**config.mk**
```make
export PLATFORM = ihp-sg13g2
export DESIGN_NAME = fetch_unit
export DESIGN_NICKNAME = d
export VERILOG_FILES = /design/src/rtl/cpuy_pkg.sv /design/src/rtl/fetch_unit.sv
export SDC_FILE = /design/constraint.sdc
export NUM_CORES = 1
export LEC_CHECK = 0
export BUFFER_PORTS_ARGS = -buffer_cell sg13g2_buf_2
export CORE_MARGIN = 20
export CORE_UTILIZATION = 48
export CTS_CLUSTER_SIZE = 6
export DETAILED_ROUTE_END_ITERATION = 10
export PLACE_DENSITY = 0.83
export SYNTH_ARGS = -nofsm -noshare
export SYNTH_HDL_FRONTEND = slang
export SYNTH_SLANG_ARGS = --single-unit
export TNS_END_PERCENT = 50
```
**constraint.sdc**
```tcl
create_clock -name clk -period 1.2 [get_ports clk]
set_clock_uncertainty 0.1 [all_clocks]
set_input_delay 0.3 -clock clk [delete_from_list [all_inputs] [get_ports clk]]
set_output_delay 0.3 -clock clk [all_outputs]
set_load 0.02 [all_outputs]
```
**src/rtl/cpuy_pkg.sv**
```systemverilog
// cpuy_pkg: shared fetch-stage state encoding and opcode constants.
package cpuy_pkg;
    typedef enum logic [2:0] {ST_FETCH, ST_OPCODE, ST_ARG, ST_ISSUE, ST_HALT} fetch_state_e;
    localparam int LONG_OP_BIT = 7;
    localparam logic [7:0] HALT_OPCODE = 8'hFF;
    localparam logic [7:0] OPERAND_NONE = 8'h00;
endpackage

```
**src/rtl/fetch_unit.sv**
```systemverilog
// fetch_unit: fetches 1/2-byte instructions from synchronous program memory for the decoder.
// Define FETCH_HALT_EN to make opcode 0xFF a one-byte HALT that stops fetch until reset.
module fetch_unit
    import cpuy_pkg::*;
#(
    parameter int PC_WIDTH = 8,
    parameter logic [PC_WIDTH-1:0] RESET_PC = '0
) (
    input  logic                clk,
    input  logic                rst_n,
    output logic [PC_WIDTH-1:0] pm_addr,
    output logic                pm_rd,
    input  logic [7:0]          pm_rdata,
    output logic [7:0]          opcode,
    output logic [7:0]          operand,
    output logic [PC_WIDTH-1:0] instr_pc,
    output logic                instr_valid,
    input  logic                instr_ready,
    input  logic                redirect_valid,
    input  logic [PC_WIDTH-1:0] redirect_pc,
    output logic                halted
);
    fetch_state_e state_q, state_d;
    logic [PC_WIDTH-1:0] pc_q, pc_d, instr_pc_q, instr_pc_d;
    logic [7:0] opcode_q, opcode_d, operand_q, operand_d;
    logic is_long, is_halt_op;

`ifdef FETCH_HALT_EN
    assign is_halt_op = opcode_q == HALT_OPCODE;
    assign is_long = pm_rdata[LONG_OP_BIT] && pm_rdata != HALT_OPCODE;
    assign halted = state_q == ST_HALT;
`else
    assign is_halt_op = 1'b0;
    assign is_long = pm_rdata[LONG_OP_BIT];
    assign halted = 1'b0;
`endif

    always_comb begin
        state_d = state_q;
        pc_d = pc_q;
        opcode_d = opcode_q;
        operand_d = operand_q;
        instr_pc_d = instr_pc_q;
        case (state_q)
            ST_FETCH: state_d = ST_OPCODE;
            ST_OPCODE: begin
                opcode_d = pm_rdata;
                operand_d = OPERAND_NONE;
                instr_pc_d = pc_q;
                pc_d = pc_q + 1'b1;
                state_d = is_long ? ST_ARG : ST_ISSUE;
            end
            ST_ARG: begin
                operand_d = pm_rdata;
                pc_d = pc_q + 1'b1;
                state_d = ST_ISSUE;
            end
            ST_ISSUE: begin
                // a halt handshake swallows any redirect so the halt is final
                if (instr_ready) begin
                    state_d = is_halt_op ? ST_HALT : ST_FETCH;
                    pc_d = (redirect_valid && !is_halt_op) ? redirect_pc : pc_q;
                end
            end
            default: state_d = state_q;
        endcase
    end

    always_ff @(posedge clk or negedge rst_n) begin
        if (!rst_n) begin
            state_q <= ST_FETCH;
            pc_q <= RESET_PC;
            opcode_q <= OPERAND_NONE;
            operand_q <= OPERAND_NONE;
            instr_pc_q <= RESET_PC;
        end else begin
            state_q <= state_d;
            pc_q <= pc_d;
            opcode_q <= opcode_d;
            operand_q <= operand_d;
            instr_pc_q <= instr_pc_d;
        end
    end

    // reads must stay quiet while reset is held even though the state sits in FETCH
    assign pm_rd = rst_n && (state_q == ST_FETCH || (state_q == ST_OPCODE && is_long));
    assign pm_addr = state_q == ST_OPCODE ? pc_q + 1'b1 : pc_q;
    assign opcode = opcode_q;
    assign operand = operand_q;
    assign instr_pc = instr_pc_q;
    assign instr_valid = state_q == ST_ISSUE;
endmodule

```
==> reports/results.txt, run 1 <==
drt first pass iters = 4
drt drc = 0
crit-path cells = and4_2 > nand3_1 > or2_1 > xnor2_1 > buf_2
Post-CTS Hold Fix Bufs = 0
H-tree lvl count = 3
Post-Syn Nets = 195
cell count along the critical path = 5
Finished Cell Area = 0.00414 mm^2
critical path launch point type = flip-flop
final setup fails = 9
failing checks = setup timing
per-cell routed wire length = 24.9 um
largest stage delay on the critical path = 0.21 ns
first-pass GRT wire length = 10,600 um
register area share after synthesis = 50.8%
clock sinks = 34
min-delay worst type = input port to flip-flop
Tot GR Track Use = 6.40%
Layout area overhead = 26.3%
Ys Warns = 1
CTS max path bufs = 2
Cell Area, Placed = 0.00389 mm^2
slew of the pin with the lowest slew margin = 0.229 ns
antenna violations before repair = 0
final setup TNS = -1.41 ns
clock-pin transition on the worst setup and hold timing paths = 0.04 ns
max-fanout violation count = 0
Post-DP HPWL = 5410 um
Tcrit/Tclk final = 121%
post-layout min period = 1.45 ns
Leak = 0.175 uW
CP max FO = 3
Max-slew headroom = 90.9%
setup slack at placement = -0.0253 ns
TritonCTS clock tree = built
status = complete, but fails checks
cell count after synthesis = 175
DR iter-0 viols = 62
worst hold stages = 2
WP buf/inv = 1
DR vias = 1,569
distinct cell type count after synthesis = 32
area leader, netlist = dfrbpq_1
share of layout cells above drive strength 1 = 32.5%
core footprint = 0.00652 mm^2
die width = 123 um
setup ws final = -0.254 ns
dominant synthesized flop cell = dfrbpq_1
# IOs = 55
Synth top cells by count = dfrbpq_1, mux2_1, o21ai_1
pin count of the biggest net entering global routing = 9
CP max stage cell = and4_2
Antenna Diode Count = 0
synthesized flop and latch total = 34
Skew-Pair Late Insertion Delay = 0.22 ns
RSZ-0062 raised after global routing = yes
Syn Std Cell Area = 0.00328 mm^2
delay-heaviest family, CP = simple AND/OR/NAND/NOR gates
Post-DRT Antenna Nets = 0
CP required = 0.80 ns
fmax = 688 MHz
post-synth top area share = 50.8%
Mean Syn Cell Area = 18.7 um^2
total wire length = 6890 um
Tap Count = 0
max cap viols = 0
Starting Density = 50.3%
I/O Buffers = 53
Chip Height = 123 um
WS Path Type = flip-flop to primary output
main area contributors after synthesis = dfrbpq_1, mux2_1, o21ai_1
peak supply drop = 12.9 mV
Final Hold Viols = 0
grt ovf = 0
Setup crit end kind = primary output
R2R cell count = 7
Cell Pwr Density = 1370 mW/mm^2
most numerous cell in the Yosys netlist = dfrbpq_1
Net count, final = 293
die area = 0.0150 mm^2
mean number of vias per cell = 5.66
total CTS buffers = 9
row count = 21
Placer Congestion = 0.544
vias in the first global route = 1,675
CTS Root Cell = buf_4
Slew Viols, Final = 0
worst path arrival time = 1.05 ns
## area by class of cell
cell class	instances	area (um^2)
Fill cell	339	2370
Sequential cell	34	1670
Multi-Input combinational cell	115	1340
Timing Repair Buffer	98	882
Clock buffer	9	131
Inverter	14	76.2
Clock inverter	6	32.7
Tie cell	1	7.26
## stage by stage
stage	hold slack, ns	instances	power [uW]	util (%)
3_5_place_dp	0.175	259	4980	59.6
4_1_cts	0.148	277	5630	63.1
2_1_floorplan	0.187	175	4210	-
6_report	0.156	277	5670	63.6
5_1_grt	0.145	277	6010	63.6
3_3_place_gp	0.171	259	4910	59.6
## registers in the layout, summed over array words and instances, names as in the netlist
| signal | count |
|---|---|
| pc_q | 8 |
| operand | 8 |
| instr_pc | 8 |
| opcode | 8 |
| state_q | 2 |
## report_power, final
part	total, uW	internal (uW)	switching (uW)
registers	2500	2290	207
clock network	573	290	283
logic	2600	1210	1390
## worst paths after layout
check                            start  slack (ns)     endpoint
hold / removal             instr_ready        0.16   state_q[1]
max in group asynchronous        rst_n        0.37  instr_pc[5]
hold reg to reg            instr_pc[4]        0.18  instr_pc[4]
setup / recovery               pc_q[3]       -0.25   pm_addr[6]
min in group asynchronous        rst_n        0.33    opcode[7]
setup reg to reg               pc_q[3]        0.04      pc_q[7]
## metal layers
metal / wire length (um) / part of all wire, % / track usage, %
Metal2: 3600 / 52 / 16.4
Metal3: 2990 / 43 / 9.66
Metal4: 295 / 4.3 / 0.464
Metal5: 0 / 0 / 0
## logic make-up (layout without fill, tap and decap cells)
family / count (synthesis) / in the layout / share of synthesized area [%]
and+or+nand+nor: 44 / 44 / 12.3
xor gates and xnor gates: 11 / 11 / 4.87
other: 1 / 1 / 0.221
buffers and inverters: 25 / 127 / 8.68
AOI/OAI and AO/OA: 40 / 40 / 12.0
muxes: 20 / 20 / 11.1
DFF: 34 / 34 / 50.8
## cells in the final DEF, fill, tap and decap left out, types with 7 or more instances in the layout
cell      instances
a22oi_1          13
buf_1            34
buf_2            59
buf_4            11
dfrbpq_1         29
inv_1            20
mux2_1           19
nand2_1          15
nand3_1           7
o21ai_1          18
xnor2_1           7
## timing repair
action / CTS / global route
resized for setup: 12 / 6
pin swaps: 4 / 3
setup buffers: 3 / 0
endpoints found under the setup margin: 12 / 15
(Power assumes the default switching activity.)
==> run 2: changes to the inputs <==
- ABC_AREA: default -> 1
- CORE_UTILIZATION: 48 -> 47
==> reports/results.txt, run 2 <==
main area contributors after synthesis = dfrbpq_1, o21ai_1, nand2_1
final setup fails = 13
max-fanout violation count = 0
Post-DRT Antenna Nets = 0
clock-pin transition on the worst setup and hold timing paths = 0.05 ns
mean number of vias per cell = 5.40
hold path start = instr_ready
delay-heaviest family, CP = simple AND/OR/NAND/NOR gates
peak supply drop = 11.9 mV
die area = 0.0143 mm^2
Final Util = 69.9%
fmax = 608 MHz
cell count along the critical path = 8
Synth top cells by count = dfrbpq_1, nand2_1, o21ai_1
reg2reg setup slack = -0.31 ns
final setup TNS = -3.12 ns
CP max stage cell = nor3_2
Max-slew headroom = 90.3%
distinct cell type count after synthesis = 20
Hold Slack = 0.142 ns
fillers = 290
total power = 6170 uW
Antenna Diode Count = 0
Slew Viols, Final = 0
Ys Warns = 1
clock sinks = 34
worst r2r dst = pc_q[2]
CP max FO = 4
Net count, final = 339
Chip Height = 120 um
Layout area overhead = 39.8%
drt first pass iters = 4
failing checks = setup timing
commonest non-fill, non-tap cell in the layout = buf_1
post-route Metal2 wirelength = 4190 um
CP startpoint = pc_q[2]
DR vias = 1,749
share of layout cells above drive strength 1 = 29.6%
CTS Root Cell = buf_4
CP required = 0.80 ns
min-delay worst type = input port to flip-flop
crit-path cells = nand3_1 > nor3_2 > buf_2 > nand4_1 > nand2_2 > nand2_2 > nand2_2 > buf_8
Tcrit/Tclk final = 137%
Setup crit end kind = primary output
Placer Congestion = 0.502
register area share after synthesis = 55.7%
Cell Pwr Density = 1470 mW/mm^2
Setup crit end = pm_addr[7]
largest stage delay on the critical path = 0.20 ns
cell count after synthesis = 190
antenna violations before repair = 0
status = complete, but fails checks
pin count of the biggest net entering global routing = 9
WL Metal4 = 414 um
drt drc = 0
WS Path Type = flip-flop to primary output
Syn Std Cell Area = 0.00299 mm^2
total wire length = 7720 um
per-cell routed wire length = 23.8 um
area leader, netlist = dfrbpq_1
core footprint = 0.00599 mm^2
Final Hold Viols = 0
row count = 20
Mean Syn Cell Area = 15.7 um^2
# IOs = 55
max cap viols = 0
WP buf/inv = 2
wire length on Metal3 = 3120 um
CTS max path bufs = 2
DR iter-0 viols = 119
die width = 120 um
grt ovf = 0
H-tree lvl count = 3
post-synth top area share = 55.7%
setup slack at placement = -0.147 ns
Tap Count = 0
Most common cell on crit path = nand2_2
I/O Buffers = 53
slew of the pin with the lowest slew margin = 0.244 ns
TritonCTS clock tree = built
worst path arrival time = 1.24 ns
dominant synthesized flop cell = dfrbpq_1
Tot GR Track Use = 7.15%
vias in the first global route = 1,655
most numerous cell in the Yosys netlist = dfrbpq_1
total CTS buffers = 9
R2R cell count = 13
setup ws final = -0.444 ns
post-layout min period = 1.64 ns
Skew-Pair Late Insertion Delay = 0.23 ns
commonest cells after routing, fill and taps aside = buf_1, buf_2, inv_1, dfrbpq_1, o21ai_1
Post-DP HPWL = 4960 um
Leak = 0.140 uW
Post-Syn Nets = 210
synthesized flop and latch total = 34
critical path launch point type = flip-flop
RSZ-0062 raised after global routing = yes
first-pass GRT wire length = 10,900 um
Starting Density = 50.0%
Reg2Reg Launch Point = pc_q[0]
run 2: cell count changes after synthesis, sizes merged, moves of 10 or more:
cell,change
a21oi,+10
a22oi,-12
inv,+14
mux2,-19
nand2,+17
nor2,+13
o21ai,+10
run 2: per-stage QoR:
step / instance area (um^2) / cells
after floorplan: 3000 / 190
after global placement: 3640 / 269
after detailed placement: 3640 / 269
after CTS: 4030 / 311
after global routing: 4180 / 324
final: 4180 / 324
run 2: worst min-delay path by stage:
stage	to	slack, ns	cells after the start
after global placement	operand[5]	0.18	2
after floorplan	pc_q[1]	0.19	2
after CTS	state_q[0]	0.13	2
final	state_q[1]	0.14	2
after global routing	state_q[1]	0.13	2
after detailed placement	operand[0]	0.18	2
run 2: kinds of logic after synthesis:
| logic type | synth area share (%) |
|---|---|
| other | 0.243 |
| AOI/OAI and AO/OA | 14.3 |
| buffers and inverters | 9.28 |
| xor gates and xnor gates | 2.91 |
| and+or+nand+nor | 17.0 |
| DFF | 55.7 |
| muxes | 0.606 |
run 2: cell type report:
cell class                 instances  area (um^2)  share of cell area (%)
clock buffer                      10          138                    3.30
clock inverter                     6         32.7                   0.781
inverter                          28          158                    3.77
multi-input combinational        118         1080                    25.8
sequential                        34         1670                    40.0
tie                                1         7.26                   0.173
timing repair buffer             127         1100                    26.2
run 2: routing by layer:
| layer | GRT usage, % | vias to the layer above | share of wire, % |
|---|---|---|---|
| Metal2 | 18.8 | 791 | 54 |
| Metal5 | 0 | - | 0 |
| Metal1 | - | 896 | - |
| Metal4 | 0 | 0 | 5.4 |
| Metal3 | 10.8 | 62 | 40 |
run 2: where the power goes:
group	internal, uW	switching [uW]	total, uW
Clock	299	292	591
Sequential	2340	205	2540
Combinational	1260	1770	3030
Total	3900	2270	6170
run 2: timing repair:
item                                    CTS  global route
hold buffers                              0             0
gates cloned                              0             0
resized for setup                         7            16
endpoints found under the setup margin   12            27
setup buffers                            26            21
pin swaps                                 7             7
==> run 3: changes to the inputs <==
- CORE_UTILIZATION: 47 -> 56
- PLACE_DENSITY: 0.83 -> 0.92
- clock period: 1.2 -> 2.1 ns (I/O delays scaled with it)
==> reports/results.txt, run 3 (same netlist as run 2, synthesis figures left out) <==
Placer Congestion = 0.497
H-tree lvl count = 3
WS Path Type = flip-flop to primary output
row count = 18
I/O Buffers = 53
Net count, final = 280
post-layout min period = 1.97 ns
Max-slew headroom = 86.4%
slew of the pin with the lowest slew margin = 0.342 ns
area of the multi-input gates = 0.00104 mm^2
commonest cells after routing, fill and taps aside = buf_2, dfrbpq_1, nand2_1, inv_1, o21ai_1
Post-CTS Hold Fix Bufs = 0
CTS Root Cell = buf_4
post_cts resized = 0
Tot GR Track Use = 7.28%
Post-CTS Setup Bufs = 0
Tap Count = 0
Cell Area, Placed = 0.00346 mm^2
total wire length = 6310 um
Reg area = 0.00167 mm^2
Metal3 Track Usage GR = 10.8%
drt drc = 0
DR vias = 1,476
Tcrit/Tclk final = 93.6%
non-filler instance count after layout = 264
CTS max path bufs = 2
DR iter-0 viols = 189
share of layout cells above drive strength 1 = 26.1%
Post-DRT Antenna Nets = 0
status = finished, final reports clean
Chip Height = 113 um
CP max FO = 8
Layout area overhead = 21.2%
Starting Density = 60.7%
Cell Pwr Density = 840 mW/mm^2
die area = 0.0128 mm^2
die width = 113 um
Final Hold Viols = 0
vias in the first global route = 1,489
Metal2 Usage GRT = 19.4%
drt first pass iters = 4
per-cell routed wire length = 23.9 um
Finished Cell Area = 0.00363 mm^2
CP required = 1.47 ns
worst path arrival time = 1.34 ns
TritonCTS clock tree = built
final setup TNS = 0 ns
total power = 3050 uW
commonest non-fill, non-tap cell in the layout = buf_2
critical path launch point type = flip-flop
RSZ-0062 raised after global routing = no
fillers = 226
# IOs = 55
placed insts = 249
Post-DP HPWL = 4910 um
min-delay worst type = flip-flop to flip-flop
max-fanout violation count = 0
Leak = 0.103 uW
final setup fails = 0
total CTS buffers = 9
mean number of vias per cell = 5.59
clock sinks = 34
core footprint = 0.00493 mm^2
Setup crit end kind = primary output
Skew-Pair Late Insertion Delay = 0.22 ns
Slew Viols, Final = 0
Antenna Diode Count = 0
first-pass GRT wire length = 9690 um
clock-pin transition on the worst setup and hold timing paths = 0.04 ns
Top Usage Layer GRT = Metal2
pin count of the biggest net entering global routing = 9
max cap viols = 0
Metal4 GRT Util = 0%
fmax = 509 MHz
grt ovf = 0
peak supply drop = 4.14 mV
antenna violations before repair = 0
run 3: cell count changes in the layout (fill, tap and decap cells not counted), sizes merged:
cell,delta
buf,-60
run 3: cell type report:
cell class                      instances  area share [%]
Clock inverter                          6           0.901
Timing Repair Buffer                   68            16.3
Inverter                               28            4.30
Tie cell                                1           0.200
Multi-Input combinational cell        118            28.7
Clock buffer                            9            3.60
Sequential cell                        34            45.9
run 3: stage by stage:
stage	util, %	hold slack [ns]	setup slack [ns]
6_report	73.5	0.192	0.135
5_1_grt	73.5	0.213	0.0132
4_1_cts	73.5	0.194	0.156
3_5_place_dp	70.2	0.181	0.405
3_3_place_gp	70.2	0.176	0.479
2_1_floorplan	-	0.201	0.624
run 3: path summary, 6_finish.rpt:
path / from / endpoint / slack, ns / depth (start not counted)
max in group asynchronous: rst_n / pc_q[1] / 0.76 / 4
min reg2reg: operand[7] / operand[7] / 0.19 / 2
min in group asynchronous: rst_n / opcode[6] / 0.61 / 2
max: state_q[0] / pm_addr[5] / 0.13 / 7
max reg2reg: state_q[0] / pc_q[1] / 0.58 / 9
min: operand[7] / operand[7] / 0.19 / 2
run 3: per-layer routing:
metal,wire length (um),part of all wire [%]
Metal4,117,1.9
Metal5,0,0
Metal2,3390,54
Metal3,2810,44
run 3: critical path, stage by stage (launching register included):
cell and delay, ns:
dfrbpq_1 0.22, inv_1 0.05, nor2_1 0.27, buf_2 0.21
buf_1 0.12, nand2_1 0.07, o21ai_1 0.05, buf_2 0.12
run 3: power by group:
part / internal (uW) / switching, uW
Combinational: 448 / 806
Sequential: 1330 / 138
Clock: 165 / 161
